--- src/rtl/risc_ctrl_pkg.sv ---
// Shared encodings for the RISC-V sequencer: opcodes, ALU/immediate select codes, FSM states.
package risc_ctrl_pkg;

    localparam logic [6:0] OP_R     = 7'b0110011;
    localparam logic [6:0] OP_I     = 7'b0010011;
    localparam logic [6:0] OP_B     = 7'b1100011;
    localparam logic [6:0] OP_LOAD  = 7'b0000011;
    localparam logic [6:0] OP_STORE = 7'b0100011;

    localparam logic [2:0] ALU_ADD = 3'b000;
    localparam logic [2:0] ALU_SUB = 3'b001;
    localparam logic [2:0] ALU_AND = 3'b010;
    localparam logic [2:0] ALU_OR  = 3'b011;
    localparam logic [2:0] ALU_XOR = 3'b100;
    localparam logic [2:0] ALU_SLT = 3'b101;
    localparam logic [2:0] ALU_SLL = 3'b110;
    localparam logic [2:0] ALU_SRL = 3'b111;

    localparam logic [1:0] IMM_I = 2'b00;
    localparam logic [1:0] IMM_S = 2'b01;
    localparam logic [1:0] IMM_B = 2'b10;

    typedef enum logic [2:0] {
        ST_IDLE  = 3'd0,
        ST_FETCH = 3'd1,
        ST_EXEC  = 3'd2,
        ST_MEM   = 3'd3,
        ST_FAULT = 3'd4
    } state_e;

    // Returns {supported, ALUControl} for an ALU-class funct3; sltu/sltiu are not supported.
    function automatic logic [3:0] f3_alu(input logic [2:0] f3);
        case (f3)
            3'b000:  return {1'b1, ALU_ADD};
            3'b001:  return {1'b1, ALU_SLL};
            3'b010:  return {1'b1, ALU_SLT};
            3'b100:  return {1'b1, ALU_XOR};
            3'b101:  return {1'b1, ALU_SRL};
            3'b110:  return {1'b1, ALU_OR};
            3'b111:  return {1'b1, ALU_AND};
            default: return {1'b0, ALU_ADD};
        endcase
    endfunction

endpackage

--- src/rtl/risc_main_decoder.sv ---
// Combinational decode of {Instr[30], funct3, opcode} plus flags into datapath control intent.
module risc_main_decoder
    import risc_ctrl_pkg::*;
(
    input  logic [10:0] op_func,
    input  logic        ZF,
    input  logic        SF,
    output logic [2:0]  alu_ctrl,
    output logic [1:0]  imm_src,
    output logic        alu_src,
    output logic        result_src,
    output logic        branch_taken,
    output logic        is_mem,
    output logic        is_store,
    output logic        reg_wr,
    output logic        illegal
);

    logic [6:0] opcode;
    logic [2:0] funct3;
    logic       f7b5;
    logic [3:0] f3_dec;

    assign opcode = op_func[6:0];
    assign funct3 = op_func[9:7];
    assign f7b5   = op_func[10];
    assign f3_dec = f3_alu(funct3);

    always_comb begin
        alu_ctrl     = ALU_ADD;
        imm_src      = IMM_I;
        alu_src      = 1'b0;
        result_src   = 1'b0;
        branch_taken = 1'b0;
        is_mem       = 1'b0;
        is_store     = 1'b0;
        reg_wr       = 1'b0;
        illegal      = 1'b0;
        case (opcode)
            OP_R: begin
                reg_wr   = 1'b1;
                alu_ctrl = (funct3 == 3'b000 && f7b5) ? ALU_SUB : f3_dec[2:0];
                illegal  = !f3_dec[3] || (f7b5 && funct3 != 3'b000);
            end
            OP_I: begin
                // Bit 30 is immediate data except on shifts, where it would select srai.
                reg_wr   = 1'b1;
                alu_src  = 1'b1;
                alu_ctrl = f3_dec[2:0];
                illegal  = !f3_dec[3] || (f7b5 && funct3[1:0] == 2'b01);
            end
            OP_B: begin
                alu_ctrl = ALU_SUB;
                imm_src  = IMM_B;
                case (funct3)
                    3'b000:  branch_taken = ZF;
                    3'b001:  branch_taken = !ZF;
                    3'b100:  branch_taken = SF;
                    3'b101:  branch_taken = !SF;
                    default: illegal      = 1'b1;
                endcase
            end
            OP_LOAD: begin
                alu_src    = 1'b1;
                is_mem     = 1'b1;
                result_src = 1'b1;
                illegal    = funct3 != 3'b010;
            end
            OP_STORE: begin
                alu_src  = 1'b1;
                imm_src  = IMM_S;
                is_mem   = 1'b1;
                is_store = 1'b1;
                illegal  = funct3 != 3'b010;
            end
            default: illegal = 1'b1;
        endcase
    end

endmodule

--- src/rtl/risc_seq_controller.sv ---
// Multi-cycle run/step sequencer: FETCH/EXEC/MEM with memory-ready timeout, retire counter and sticky fault.
module risc_seq_controller
    import risc_ctrl_pkg::*;
#(
    parameter int CNT_W   = 32,
    parameter int TIMEOUT = 16
) (
    input  logic             CLK,
    input  logic             rst,
    input  logic             run,
    input  logic             step,
    input  logic [10:0]      op_func,
    input  logic             ZF,
    input  logic             SF,
    input  logic             mem_ready,
    output logic             PCWrite,
    output logic             PCSrc,
    output logic             RegWrite,
    output logic             ALUSrc,
    output logic             MemWrite,
    output logic             ResultSrc,
    output logic [2:0]       ALUControl,
    output logic [1:0]       ImmSrc,
    output logic             halted,
    output logic             fault,
    output logic [CNT_W-1:0] instr_count,
    output logic [2:0]       dbg_state
);

    localparam int            TW   = (TIMEOUT > 1) ? $clog2(TIMEOUT) : 1;
    localparam logic [TW-1:0] TMAX = TW'(TIMEOUT - 1);

    state_e           state_q, state_d;
    logic             step_flag_q, step_flag_d;
    logic             fault_q, fault_d;
    logic [TW-1:0]    tcnt_q, tcnt_d;
    logic [CNT_W-1:0] count_q, count_d;
    logic             retire;

    logic [2:0] dec_alu;
    logic [1:0] dec_imm;
    logic       dec_alu_src, dec_result_src, dec_taken;
    logic       dec_is_mem, dec_is_store, dec_reg_wr, dec_illegal;

    risc_main_decoder u_dec (
        .op_func      (op_func),
        .ZF           (ZF),
        .SF           (SF),
        .alu_ctrl     (dec_alu),
        .imm_src      (dec_imm),
        .alu_src      (dec_alu_src),
        .result_src   (dec_result_src),
        .branch_taken (dec_taken),
        .is_mem       (dec_is_mem),
        .is_store     (dec_is_store),
        .reg_wr       (dec_reg_wr),
        .illegal      (dec_illegal)
    );

    always_comb begin
        state_d     = state_q;
        step_flag_d = step_flag_q;
        fault_d     = fault_q;
        tcnt_d      = tcnt_q;
        count_d     = count_q;
        retire      = 1'b0;
        PCWrite     = 1'b0;
        PCSrc       = 1'b0;
        RegWrite    = 1'b0;
        ALUSrc      = 1'b0;
        MemWrite    = 1'b0;
        ResultSrc   = 1'b0;
        ALUControl  = ALU_ADD;
        ImmSrc      = IMM_I;
        case (state_q)
            ST_IDLE: begin
                if (run) begin
                    state_d     = ST_FETCH;
                    step_flag_d = 1'b0;
                end else if (step) begin
                    state_d     = ST_FETCH;
                    step_flag_d = 1'b1;
                end
            end
            ST_FETCH: state_d = ST_EXEC;
            ST_EXEC: begin
                if (dec_illegal) begin
                    state_d = ST_FAULT;
                    fault_d = 1'b1;
                end else begin
                    ALUControl = dec_alu;
                    ImmSrc     = dec_imm;
                    ALUSrc     = dec_alu_src;
                    if (dec_is_mem) begin
                        state_d = ST_MEM;
                        tcnt_d  = '0;
                    end else begin
                        RegWrite = dec_reg_wr;
                        PCWrite  = 1'b1;
                        PCSrc    = dec_taken;
                        retire   = 1'b1;
                    end
                end
            end
            ST_MEM: begin
                // Address path stays driven for the whole wait; write enables only on the ready cycle.
                ALUControl = dec_alu;
                ImmSrc     = dec_imm;
                ALUSrc     = dec_alu_src;
                if (mem_ready) begin
                    MemWrite  = dec_is_store;
                    RegWrite  = dec_result_src;
                    ResultSrc = dec_result_src;
                    PCWrite   = 1'b1;
                    retire    = 1'b1;
                end else if (tcnt_q == TMAX) begin
                    state_d = ST_FAULT;
                    fault_d = 1'b1;
                end else begin
                    tcnt_d = tcnt_q + 1'b1;
                end
            end
            default: state_d = ST_FAULT;
        endcase
        if (retire) begin
            count_d     = count_q + 1'b1;
            step_flag_d = 1'b0;
            state_d     = (run && !step_flag_q) ? ST_FETCH : ST_IDLE;
        end
    end

    always_ff @(posedge CLK or posedge rst) begin
        if (rst) begin
            state_q     <= ST_IDLE;
            step_flag_q <= 1'b0;
            fault_q     <= 1'b0;
            tcnt_q      <= '0;
            count_q     <= '0;
        end else begin
            state_q     <= state_d;
            step_flag_q <= step_flag_d;
            fault_q     <= fault_d;
            tcnt_q      <= tcnt_d;
            count_q     <= count_d;
        end
    end

    assign halted      = (state_q == ST_IDLE) || (state_q == ST_FAULT);
    assign fault       = fault_q;
    assign instr_count = count_q;
    assign dbg_state   = state_q;

endmodule
--- config.mk ---
export PLATFORM = asap7
export DESIGN_NAME = risc_seq_controller
export DESIGN_NICKNAME = d
export VERILOG_FILES = /design/src/rtl/risc_ctrl_pkg.sv /design/src/rtl/risc_main_decoder.sv /design/src/rtl/risc_seq_controller.sv
export SDC_FILE = /design/constraint.sdc
export NUM_CORES = 1
export LEC_CHECK = 0
export BUFFER_PORTS_ARGS = -buffer_cell BUFx2_ASAP7_75t_R
export CAP_MARGIN = 20
export CORE_MARGIN = 1.2
export CORE_UTILIZATION = 41
export CORNER = BC
export CTS_CLUSTER_SIZE = 12
export DETAILED_ROUTE_END_ITERATION = 8
export SYNTH_ARGS = -nofsm -noshare
export SYNTH_HDL_FRONTEND = slang
export SYNTH_SLANG_ARGS = --single-unit
export TNS_END_PERCENT = 100
--- constraint.sdc ---
# times in ps, capacitances in fF
create_clock -name CLK -period 300 [get_ports CLK]
set_clock_uncertainty 15 [all_clocks]
set_input_delay 15 -clock CLK [delete_from_list [all_inputs] [get_ports CLK]]
set_output_delay 15 -clock CLK [all_outputs]
set_load 1 [all_outputs]
==> results of run 1 <==
==> metal layers <==
metal / vias to the layer above / track usage, % / share of wire (%)
M7: - / 0 / 0
M2: 1444 / 13.1 / 37
M5: 0 / 2.18 / 4.3
M4: 28 / 3.19 / 11
M3: 134 / 12.9 / 48
M6: 0 / 0 / 0
M1: 1022 / - / -
==> synth_stat cells <==
| library cell | n |
|---|---|
| INVx1 | 48 |
| DFFASRHQNx1 | 41 |
| XNOR2x2 | 24 |
| OR3x1 | 18 |
| OR4x1 | 16 |
| AO21x1 | 15 |
| AND3x1 | 13 |
| AND2x2 | 12 |
| NOR2x1 | 10 |
| XNOR2x1 | 8 |
| OA21x2 | 7 |
| AND4x1 | 6 |
| OR5x1 | 6 |
| NAND2x1 | 4 |
| OAI21x1 | 4 |
| OR2x2 | 4 |
| OA211x2 | 2 |
| OA31x2 | 2 |
| AO211x2 | 1 |
| AO21x2 | 1 |
| AO32x1 | 1 |
| AOI21x1 | 1 |
| AOI221x1 | 1 |
| BUFx3 | 1 |
| BUFx6f | 1 |
| INVx2 | 1 |
| INVx4 | 1 |
| NAND3x1 | 1 |
| TIEHIx1 | 1 |
==> cell families after synthesis <==
| group | Yosys count | share of synthesized area [%] |
|---|---|---|
| buf+inv | 52 | 6.94 |
| flops | 41 | 43.5 |
| simple gates | 90 | 23.7 |
| compound gates | 35 | 11.0 |
| other cells | 1 | 0.123 |
| xor+xnor | 32 | 14.7 |
==> registers in the layout, summed over array words and instances, names as in the netlist <==
| signal | flops |
|---|---|
| dbg_state | 3 |
| tcnt_q | 4 |
| fault | 1 |
| instr_count | 32 |
| step_flag_q | 1 |
==> power by group <==
group | internal, mW | switching [mW] | total [mW]
clock network | 0.0701 | 0.0709 | 0.141
registers | 0.136 | 0.00459 | 0.141
logic | 0.0223 | 0.0262 | 0.0485
total | 0.228 | 0.102 | 0.330
==> worst min path at each step <==
stage | start | end | slack, ps | cells past startpoint
floorplan | run | step_flag_q | 0.5 | 1
global placement | run | step_flag_q | 15 | 2
detailed placement | run | step_flag_q | 16 | 2
CTS | step | step_flag_q | 0.4 | 5
global route | step | step_flag_q | 2 | 5
finish | step | step_flag_q | 2 | 5
==> layout make-up <==
cell class / count / area share, %
tap: 68 / 4.35
multi-input combinational: 157 / 38.7
timing repair buffer: 74 / 11.9
sequential: 41 / 34.1
inverter: 50 / 4.93
tie: 41 / 3.94
clock inverter: 1 / 0.192
clock buffer: 7 / 1.83
==> tightest hold or removal path: stages <==
cell and delay, ps:
BUFx2 10, BUFx2 14, NAND2x1 9, AOI221x1 10
BUFx2 14
==> results by group, run 1 <==
Outcome
  • Outcome: finished, final reports clean

Detailed routing
  • Initial DRC Count: 56
  • Vias per cell: 5.99
  • Antenna Nets Post-Route: 0
  • DRT M2 WL: 257 um
  • WL/cell: 1.60 um
  • Vias: 2628
  • Routed wl M3: 338 um
  • DR pass1 iterations: 4
  • Routed wire length: 704 um
  • DRC viols: 0
  • M4 wire length: 78 um

Placement
  • DPL Wire Length: 553 um
  • RD Place Congestion: 0.518
  • Port Buf Inserts: 65
  • Worst slack, placed: 29.5 ps
  • Placed Cells: 424
  • Dpl cell area: 44.1 um^2

STA
  • Min Hold Slack: 1.96 ps
  • Fmax: 3540 MHz
  • RSZ-0062 raised after global routing: false
  • Slew HR: 70.5%
  • Final setup fails: 0
  • Slew Limit Fails: 0
  • Final TNS setup: 0 ps
  • Final worst slack: 17.8 ps
  • Final period utilization: 94.1%
  • Tmin final: 282 ps
  • Fin. Hold Viols: 0
  • Worst-Margin Slew: 94.5 ps

Worst hold path
  • Hold WC Path Type: input port to register

Worst setup path
  • CP Cell Sequence: INVx4 > OR3x1 > OR4x1 > NOR2x1 > OR2x2 > OA211x2 > BUFx2
  • R2r endpoint: instr_count[30]
  • Critical path endpoint category: output pin
  • WS Path Type: register to output pin
  • R2R depth: 7
  • CP Buf/Inv Count: 2
  • Max stage delay on crit path: 63 ps
  • CP Launch Type: register
  • Worst-path fanout max: 7
  • Cell family with most CP delay: simple AND/OR/NAND/NOR gates
  • R2r setup slk: 22 ps
  • Worst r2r src: dbg_state[0]
  • Worst path required time: 270 ps
  • Crit path from: dbg_state[0]
  • Slowest CP cell: DFFASRHQNx1
  • Cell depth of the worst setup path: 7
  • Worst EP arrival: 252 ps
  • Crit path to: ALUSrc

Finish
  • Design Area, Final: 45.5 um^2
  • Area occupied by multi-input gates: 17.6 um^2
  • Commonest cells after routing, fill and taps aside: BUFx2, INVx1, DFFASRHQNx1, TIEHIx1, XNOR2x2
  • # nets final: 388
  • ANT cells: 0
  • Final-layout fill cell count: 478
  • Share of post-route cells with drive strength above 1: 36.9%
  • Most common cell after layout, fill and taps aside: BUFx2
  • Final Util: 53.4%
  • Non-Filler Instances: 439
  • Area Overhead vs Synth: 27.6%
  • Seq. cell area: 15.5 um^2

GRT
  • Overflow after GRT: 0
  • Largest net degree at the start of global routing: 42
  • Vias in the first global route: 2520
  • First-pass GRT wire length: 1.16 mm
  • Tot GR Track Use: 6.41%

Clocking
  • H-tree level count: 2
  • Clock root cell: BUFx2
  • Clock latency on the worst-skew pair: 40 ps
  • Post_cts resized: 0
  • CTS sink cnt: 41
  • Clock slew at reported path FFs: 29 ps
  • TritonCTS clock tree: done
  • TritonCTS Buffers: 5
  • CTS Hold Bufs: 7
  • Setup bufs post-CTS: 0
  • Clock Tree Buf Depth: 2

Logic synthesis
  • Share of the yosys chip area belonging to registers: 43.5%
  • Synth Instances: 251
  • Distinct cells, synth: 29
  • Syn. warnings: 1
  • Synth area leader: DFFASRHQNx1
  • Post-synthesis register bit count: 41
  • Leading post-synthesis cells by cell area: DFFASRHQNx1, XNOR2x2, INVx1
  • Post-Syn Area per Cell: 0.142 um^2
  • Yosys top cell area share: 43.5%
  • Mapped cell area: 35.7 um^2

Floorplan
  • Die W: 11.7 um
  • IO Count: 66
  • Die Height: 11.7 um
  • Die ar.: 138 um^2
  • Num rows: 34
  • Core Region: 85.3 um^2
  • Initial core utilization: 41.9%

Power
  • Peak supply drop: 2140 uV
  • P_leak: 24.6 nW
  • Power density cells: 7250 mW/mm^2
  • Tot Pwr: 0.330 mW

Run
  • Max-cap violations: 0
Power figures use the tool's default switching activity.
==> run 2, diff against run 1 <==
--- a/config.mk
+++ b/config.mk
@@ -5,6 +5,7 @@
 export SDC_FILE = /design/constraint.sdc
 export NUM_CORES = 1
 export LEC_CHECK = 0
+export ABC_AREA = 1
 export BUFFER_PORTS_ARGS = -buffer_cell BUFx2_ASAP7_75t_R
 export CAP_MARGIN = 20
 export CORE_MARGIN = 1.2
==> run 2 against run 1 <==
Net effect: sequential power decreased by 3%; power down 12%; synthesized cell count is 38% higher; setup slack worse by 1.8 ps; combinational power down 35%; cell count rose by 23%; count of clock-buffer cells in the layout decreased by 1; die area increased by 19%; critical path depth stayed put.
==> results by group, run 2 <==
Outcome
  • Outcome: finished, final reports clean

Power
  • Int Power: 0.197 mW
  • Clk pwr share: 42.2%
  • Sequential share of power: 46.9%
  • Tot Pwr: 0.291 mW
  • Peak supply drop: 3010 uV
  • P_leak: 32.0 nW
  • Power density cells: 5410 mW/mm^2
  • Power share of the combinational group: 10.8%
  • Sw Share: 32.5%
  • P_sw: 0.0946 mW

Worst setup path
  • Slowest CP cell: DFFASRHQNx1
  • CP Launch Type: register
  • Worst path required time: 270 ps
  • R2R depth: 9
  • Worst EP arrival: 254 ps
  • Cell family with most CP delay: buffers and inverters
  • CP dominant cell by count: INVx1
  • Worst r2r src: instr_count[0]
  • CP Buf/Inv Count: 4
  • CP Cell Sequence: INVx1 > AND3x1 > NAND2x1 > INVx1 > AOI21x1 > INVx3 > BUFx2
  • WS Path Type: register to output pin
  • Crit path from: dbg_state[0]
  • Max stage delay on crit path: 57 ps
  • Critical path endpoint category: output pin
  • Cell depth of the worst setup path: 7
  • Worst-path fanout max: 19

GRT
  • Overflow after GRT: 0
  • Tot GR Track Use: 6.62%
  • Largest net degree at the start of global routing: 31
  • First-pass GRT wire length: 1.44 mm
  • Vias in the first global route: 3113

Floorplan
  • IO Count: 66
  • Core Region: 103 um^2
  • Initial core utilization: 42.9%
  • Die Height: 12.8 um
  • Die ar.: 163 um^2
  • Die W: 12.8 um
  • Num rows: 37

STA
  • Min Hold Slack: 3.59 ps
  • Worst-Margin Slew: 140 ps
  • Slew HR: 56.1%
  • Final period utilization: 94.7%
  • Fmax: 3520 MHz
  • Slew Limit Fails: 0
  • RSZ-0062 raised after global routing: false
  • Final setup fails: 0
  • Tmin final: 284 ps
  • Final TNS setup: 0 ps
  • Fin. Hold Viols: 0

Logic synthesis
  • Xor and xnor area share after synthesis: 9.44%
  • Syn. warnings: 1
  • Compound-gate portion of the synthesized area: 13.6%
  • Adder-Cell Fraction of Synth Area: 0%
  • Asr flop ratio synth: 100%
  • Post-Syn Area per Cell: 0.127 um^2
  • Post-synth top cells: INVx1, NAND2x1, DFFASRHQNx1
  • Main combinational cell family by area after synthesis: simple AND/OR/NAND/NOR gates
  • Leading post-synthesis cells by cell area: DFFASRHQNx1, XOR2x2, NAND2x1
  • Most used DFF post-synth: DFFASRHQNx1
  • Post-synthesis register bit count: 41
  • Mapped cell area: 44.2 um^2
  • Most frequent cell after synthesis: INVx1
  • Yosys top cell area share: 35.2%
  • Synth Instances: 347
  • Synth area leader: DFFASRHQNx1
  • Distinct cells, synth: 30
  • Post-synthesis simple-gate area fraction: 33.1%
  • Share of the yosys chip area belonging to registers: 35.2%

Finish
  • Final Util: 52.2%
  • ANT cells: 0
  • Most common cell after layout, fill and taps aside: BUFx2
  • # nets final: 484
  • Commonest cells after routing, fill and taps aside: BUFx2, INVx1, NAND2x1
  • Area Overhead vs Synth: 21.8%
  • Final-layout fill cell count: 590
  • Area occupied by multi-input gates: 24.8 um^2
  • Max reg flops: 32
  • Share of post-route cells with drive strength above 1: 32.3%
  • Seq. cell area: 15.5 um^2
  • Design Area, Final: 53.8 um^2

Detailed routing
  • DRC viols: 0
  • DR pass1 iterations: 2
  • M4 wire length: 74 um
  • Routed wl M3: 395 um
  • DRT M2 WL: 356 um
  • Vias per cell: 6.05
  • Vias: 3271
  • WL/cell: 1.60 um
  • Routed wire length: 863 um
  • Initial DRC Count: 67
  • Antenna Nets Post-Route: 0

Placement
  • Dpl cell area: 52.3 um^2
  • RD Place Congestion: 0.547
  • DPL Wire Length: 676 um
  • Port Buf Inserts: 65

Clocking
  • Clock Tree Buf Depth: 2
  • H-tree level count: 2
  • TritonCTS Buffers: 5
  • Clock root cell: BUFx2
  • CTS sink cnt: 41
  • Clock slew at reported path FFs: 30 ps
  • Post_cts resized: 0
  • Clock latency on the worst-skew pair: 41 ps
  • TritonCTS clock tree: done

Run
  • Max-cap violations: 0

Worst hold path
  • Worst hold path cell count: 5
  • Hold Crit Start: op_func[7]
  • Hold WC Path Type: input port to register
-- run 2: path summary, 6_finish.rpt --
| path | to | slack (ps) |
|---|---|---|
| max | PCWrite | 16 |
| min | dbg_state[1] | 4 |
| max reg2reg | instr_count[30] | 35 |
| min reg2reg | instr_count[4] | 26 |
| max in group asynchronous | instr_count[16] | 183 |
| min in group asynchronous | tcnt_q[2] | 9 |
-- run 2: logic make-up (layout without fill, tap and decap cells) --
group,after synthesis,count (layout)
flops,41,41
compound gates,55,55
other cells,1,41
xor+xnor,26,26
simple gates,152,152
buf+inv,72,152
-- run 2: stage by stage --
stage / cells / setup slack (ps)
floorplan: 387 / 55.8
detailed placement: 522 / 41.5
CTS: 541 / 17.4
global placement: 522 / 44.3
global route: 541 / 2.06
finish: 541 / 16.0
-- run 2: worst register-to-register path: stages, from the launching register on --
cell and delay (ps):
DFFASRHQNx1 57, NOR2x1 19, NAND2x1 15, NOR2x1 18, NAND2x2 24, NOR3x1 35
NAND3x1 28, NOR2x1 12, XOR2x2 21, OAI21x1 8
-- run 2: layer usage --
layer	global-route usage, %	share of wire, %	up-vias
M2	15.6	41	1778
M5	2.12	4.2	0
M4	2.39	8.6	42
M7	0	0	-
M3	12.4	46	161
M1	-	-	1290
M6	0	0	0
-- run 2: cell type report --
class                   count  area share [%]
inverters                  66            5.53
flip-flops and latches     41            28.9
well taps                  74            4.01
repair buffers             78            10.7
multi-input cells         233            46.1
tie cells                  41            3.33
clock buffers               6            1.11
clock inverters             2           0.271
-- run 2: power by group through the flow --
stage | registers, mW | clock network, mW | logic [mW]
after CTS | 0.137 | 0.126 | 0.0315
final | 0.137 | 0.123 | 0.0316
after global placement | 0.141 | 0 | 0.0290
after floorplan | 0.142 | 0 | 0.0197
after global routing | 0.137 | 0.132 | 0.0336
after detailed placement | 0.141 | 0 | 0.0292
-- run 2: timing repair --
item	4_1_cts	5_1_grt
hold endpoints to repair	24	0
setup buffers	0	0
hold buffers	11	0
==> run 3, diff against run 2 <==
--- a/config.mk
+++ b/config.mk
@@ -13,7 +13,10 @@
 export CORNER = BC
 export CTS_CLUSTER_SIZE = 12
 export DETAILED_ROUTE_END_ITERATION = 8
+export PLACE_DENSITY_LB_ADDON = 0.1
 export SYNTH_ARGS = -nofsm -noshare
 export SYNTH_HDL_FRONTEND = slang
+export SYNTH_HIERARCHICAL = 1
+export SYNTH_MINIMUM_KEEP_SIZE = 0
 export SYNTH_SLANG_ARGS = --single-unit
 export TNS_END_PERCENT = 100
==> run 3 against run 2 <==
Net effect: via count rose by 3.5%; final area up 12%; maximum frequency is 13% higher; synthesized cell count up 14%; first-iteration DRC count is 22% lower; critical endpoint unchanged; highest routed layer unchanged.
==> results by group, run 3 <==
Run
  • Max-cap violations: 0

Detailed routing
  • M4 wire length: 54 um
  • WL/cell: 1.61 um
  • Vias: 3387
  • Vias per cell: 5.74
  • Antenna Nets Post-Route: 0
  • Routed wire length: 948 um
  • Initial DRC Count: 52
  • DR pass1 iterations: 4
  • Routed wl M3: 458 um
  • DRT M2 WL: 402 um
  • DRC viols: 0

Logic synthesis
  • Distinct cells, synth: 35
  • Syn. warnings: 33
  • Post-Syn Area per Cell: 0.129 um^2
  • Share of the yosys chip area belonging to registers: 30.5%
  • Most frequent cell after synthesis: NOR2x1
  • Synth Instances: 394
  • Post-synth top cells: NOR2x1, INVx1, NAND2x1
  • Synth area leader: DFFASRHQNx1
  • Leading post-synthesis cells by cell area: DFFASRHQNx1, NOR2x1, NAND2x1
  • Yosys top cell area share: 30.5%
  • Post-synthesis register bit count: 41
  • Asr flop ratio synth: 100%
  • Most used DFF post-synth: DFFASRHQNx1
  • Mapped cell area: 51.0 um^2

Power
  • Clk pwr share: 18.8%
  • P_leak: 33.2 nW
  • Tot Pwr: 0.709 mW
  • Peak supply drop: 5090 uV
  • Power share of the combinational group: 42.3%
  • Power density cells: 11700 mW/mm^2
  • Int Power: 0.421 mW
  • P_sw: 0.288 mW
  • Sw Share: 40.7%
  • Sequential share of power: 38.9%

Floorplan
  • Die ar.: 184 um^2
  • Die W: 13.6 um
  • Num rows: 40
  • Initial core utilization: 42.6%
  • Die Height: 13.6 um
  • IO Count: 66
  • Core Region: 120 um^2

Worst setup path
  • CP Launch Type: register
  • Worst path required time: 270 ps
  • CP Buf/Inv Count: 2
  • Slowest CP cell: DFFASRHQNx1
  • WS Path Type: register to output pin
  • Cell family with most CP delay: flip-flops
  • Max stage delay on crit path: 67 ps
  • CP Cell Sequence: INVx6 > NOR2x2 > NAND3x2 > NAND2x2 > BUFx2
  • Critical path endpoint category: output pin
  • Crit path from: dbg_state[2]
  • Worst r2r src: dbg_state[2]
  • Worst EP arrival: 220 ps
  • Worst-path fanout max: 13

Clocking
  • TritonCTS clock tree: done
  • CTS Hold Bufs: 6
  • Clock Tree Buf Depth: 2
  • Clock slew at reported path FFs: 18 ps
  • Clock root cell: BUFx4
  • Setup bufs post-CTS: 0
  • TritonCTS Buffers: 5
  • H-tree level count: 2
  • Clock latency on the worst-skew pair: 44 ps
  • CTS sink cnt: 41
  • Post_cts resized: 0

STA
  • Tmin final: 250 ps
  • RSZ-0062 raised after global routing: false
  • Final TNS setup: 0 ps
  • Fmax: 3990 MHz
  • Final worst slack: 49.6 ps
  • Worst-Margin Slew: 102 ps
  • Fin. Hold Viols: 0
  • Slew Limit Fails: 0
  • Final setup fails: 0
  • Slew HR: 68.1%
  • Final period utilization: 83.5%

Finish
  • Final-layout fill cell count: 687
  • Final Util: 50.5%
  • Area occupied by multi-input gates: 31.3 um^2
  • Commonest cells after routing, fill and taps aside: BUFx2, NOR2x1, INVx1
  • Share of post-route cells with drive strength above 1: 34.5%
  • Seq. cell area: 15.5 um^2
  • # nets final: 527
  • Area Overhead vs Synth: 18.4%
  • Max reg flops: 32
  • ANT cells: 0
  • Most common cell after layout, fill and taps aside: BUFx2

GRT
  • Tot GR Track Use: 6.66%
  • M2 Use GR: 15.2%
  • GR Util M4: 2.21%
  • Vias in the first global route: 3372
  • First-pass GRT wire length: 1.59 mm
  • Overflow after GRT: 0
  • Largest net degree at the start of global routing: 42
  • GRT Max-Usage Layer: M2
  • Global Route M3 Usage: 13.3%

Placement
  • Port Buf Inserts: 65
  • RD Place Congestion: 0.541
  • Worst slack, placed: 28.6 ps
  • DPL Wire Length: 808 um

Worst hold path
  • Hold WC Path Type: input port to register
  • Hold Crit Start: step

Outcome
  • Outcome: finished, final reports clean
[run 3: per-stage QoR]
| step | instance area (um^2) | cells | hold WS, ps |
|---|---|---|---|
| 3_5_place_dp | 59.1 | 576 | 15.1 |
| 3_3_place_gp | 59.1 | 576 | 13.9 |
| 6_report | 60.4 | 590 | 2.34 |
| 4_1_cts | 60.4 | 590 | 1.40 |
| 5_1_grt | 60.4 | 590 | 2.19 |
| 2_1_floorplan | 52.7 | 434 | -1.27 |
[run 3: cell type report]
class | instances | area share (%)
clock inverters | 1 | 0.121
well taps | 80 | 3.86
tie cells | 41 | 2.97
flip-flops and latches | 41 | 25.7
inverters | 67 | 5.24
clock buffers | 7 | 1.26
multi-input cells | 279 | 51.8
repair buffers | 74 | 9.01
[run 3: kinds of logic (layout without fill, tap and decap cells)]
family                    after synthesis  in the layout  synth area share, %
and+or+nand+nor                       203            203                 42.4
buffers and inverters                  73            149                 8.12
AOI/OAI and AO/OA                      50             50                 10.7
DFF                                    41             41                 30.5
xor gates and xnor gates               26             26                 8.26
other                                   1             41               0.0858
[run 3: routing by layer]
layer	part of all wire (%)	up-vias
M3	48	119
M7	0	-
M2	42	1838
M4	5.7	42
M6	0	0
M1	-	1388
M5	3.5	0
[run 3: worst paths after layout]
kind	to	slack, ps	cells past startpoint
worst max register to register	instr_count[25]	58	8
worst min register to register	fault	32	2
min in group asynchronous	instr_count[3]	4	5
worst max-delay path	PCWrite	50	5
max in group asynchronous	instr_count[25]	235	5
worst min-delay path	step_flag_q	2	5
[run 3: power groups by stage]
stage | Combinational [mW] | Sequential [mW] | Clock (mW)
finish | 0.300 | 0.276 | 0.133
global route | 0.316 | 0.278 | 0.142
CTS | 0.303 | 0.276 | 0.135
detailed placement | 0.299 | 0.280 | 0
global placement | 0.296 | 0.280 | 0
floorplan | 0.249 | 0.270 | 0
[run 3: worst reg2reg max path: cells and delay by family (launching register included)]
family                 cells  stage delay (ps)
buffers and inverters      1               15
and+or+nand+nor            7              132
DFF                        1               67
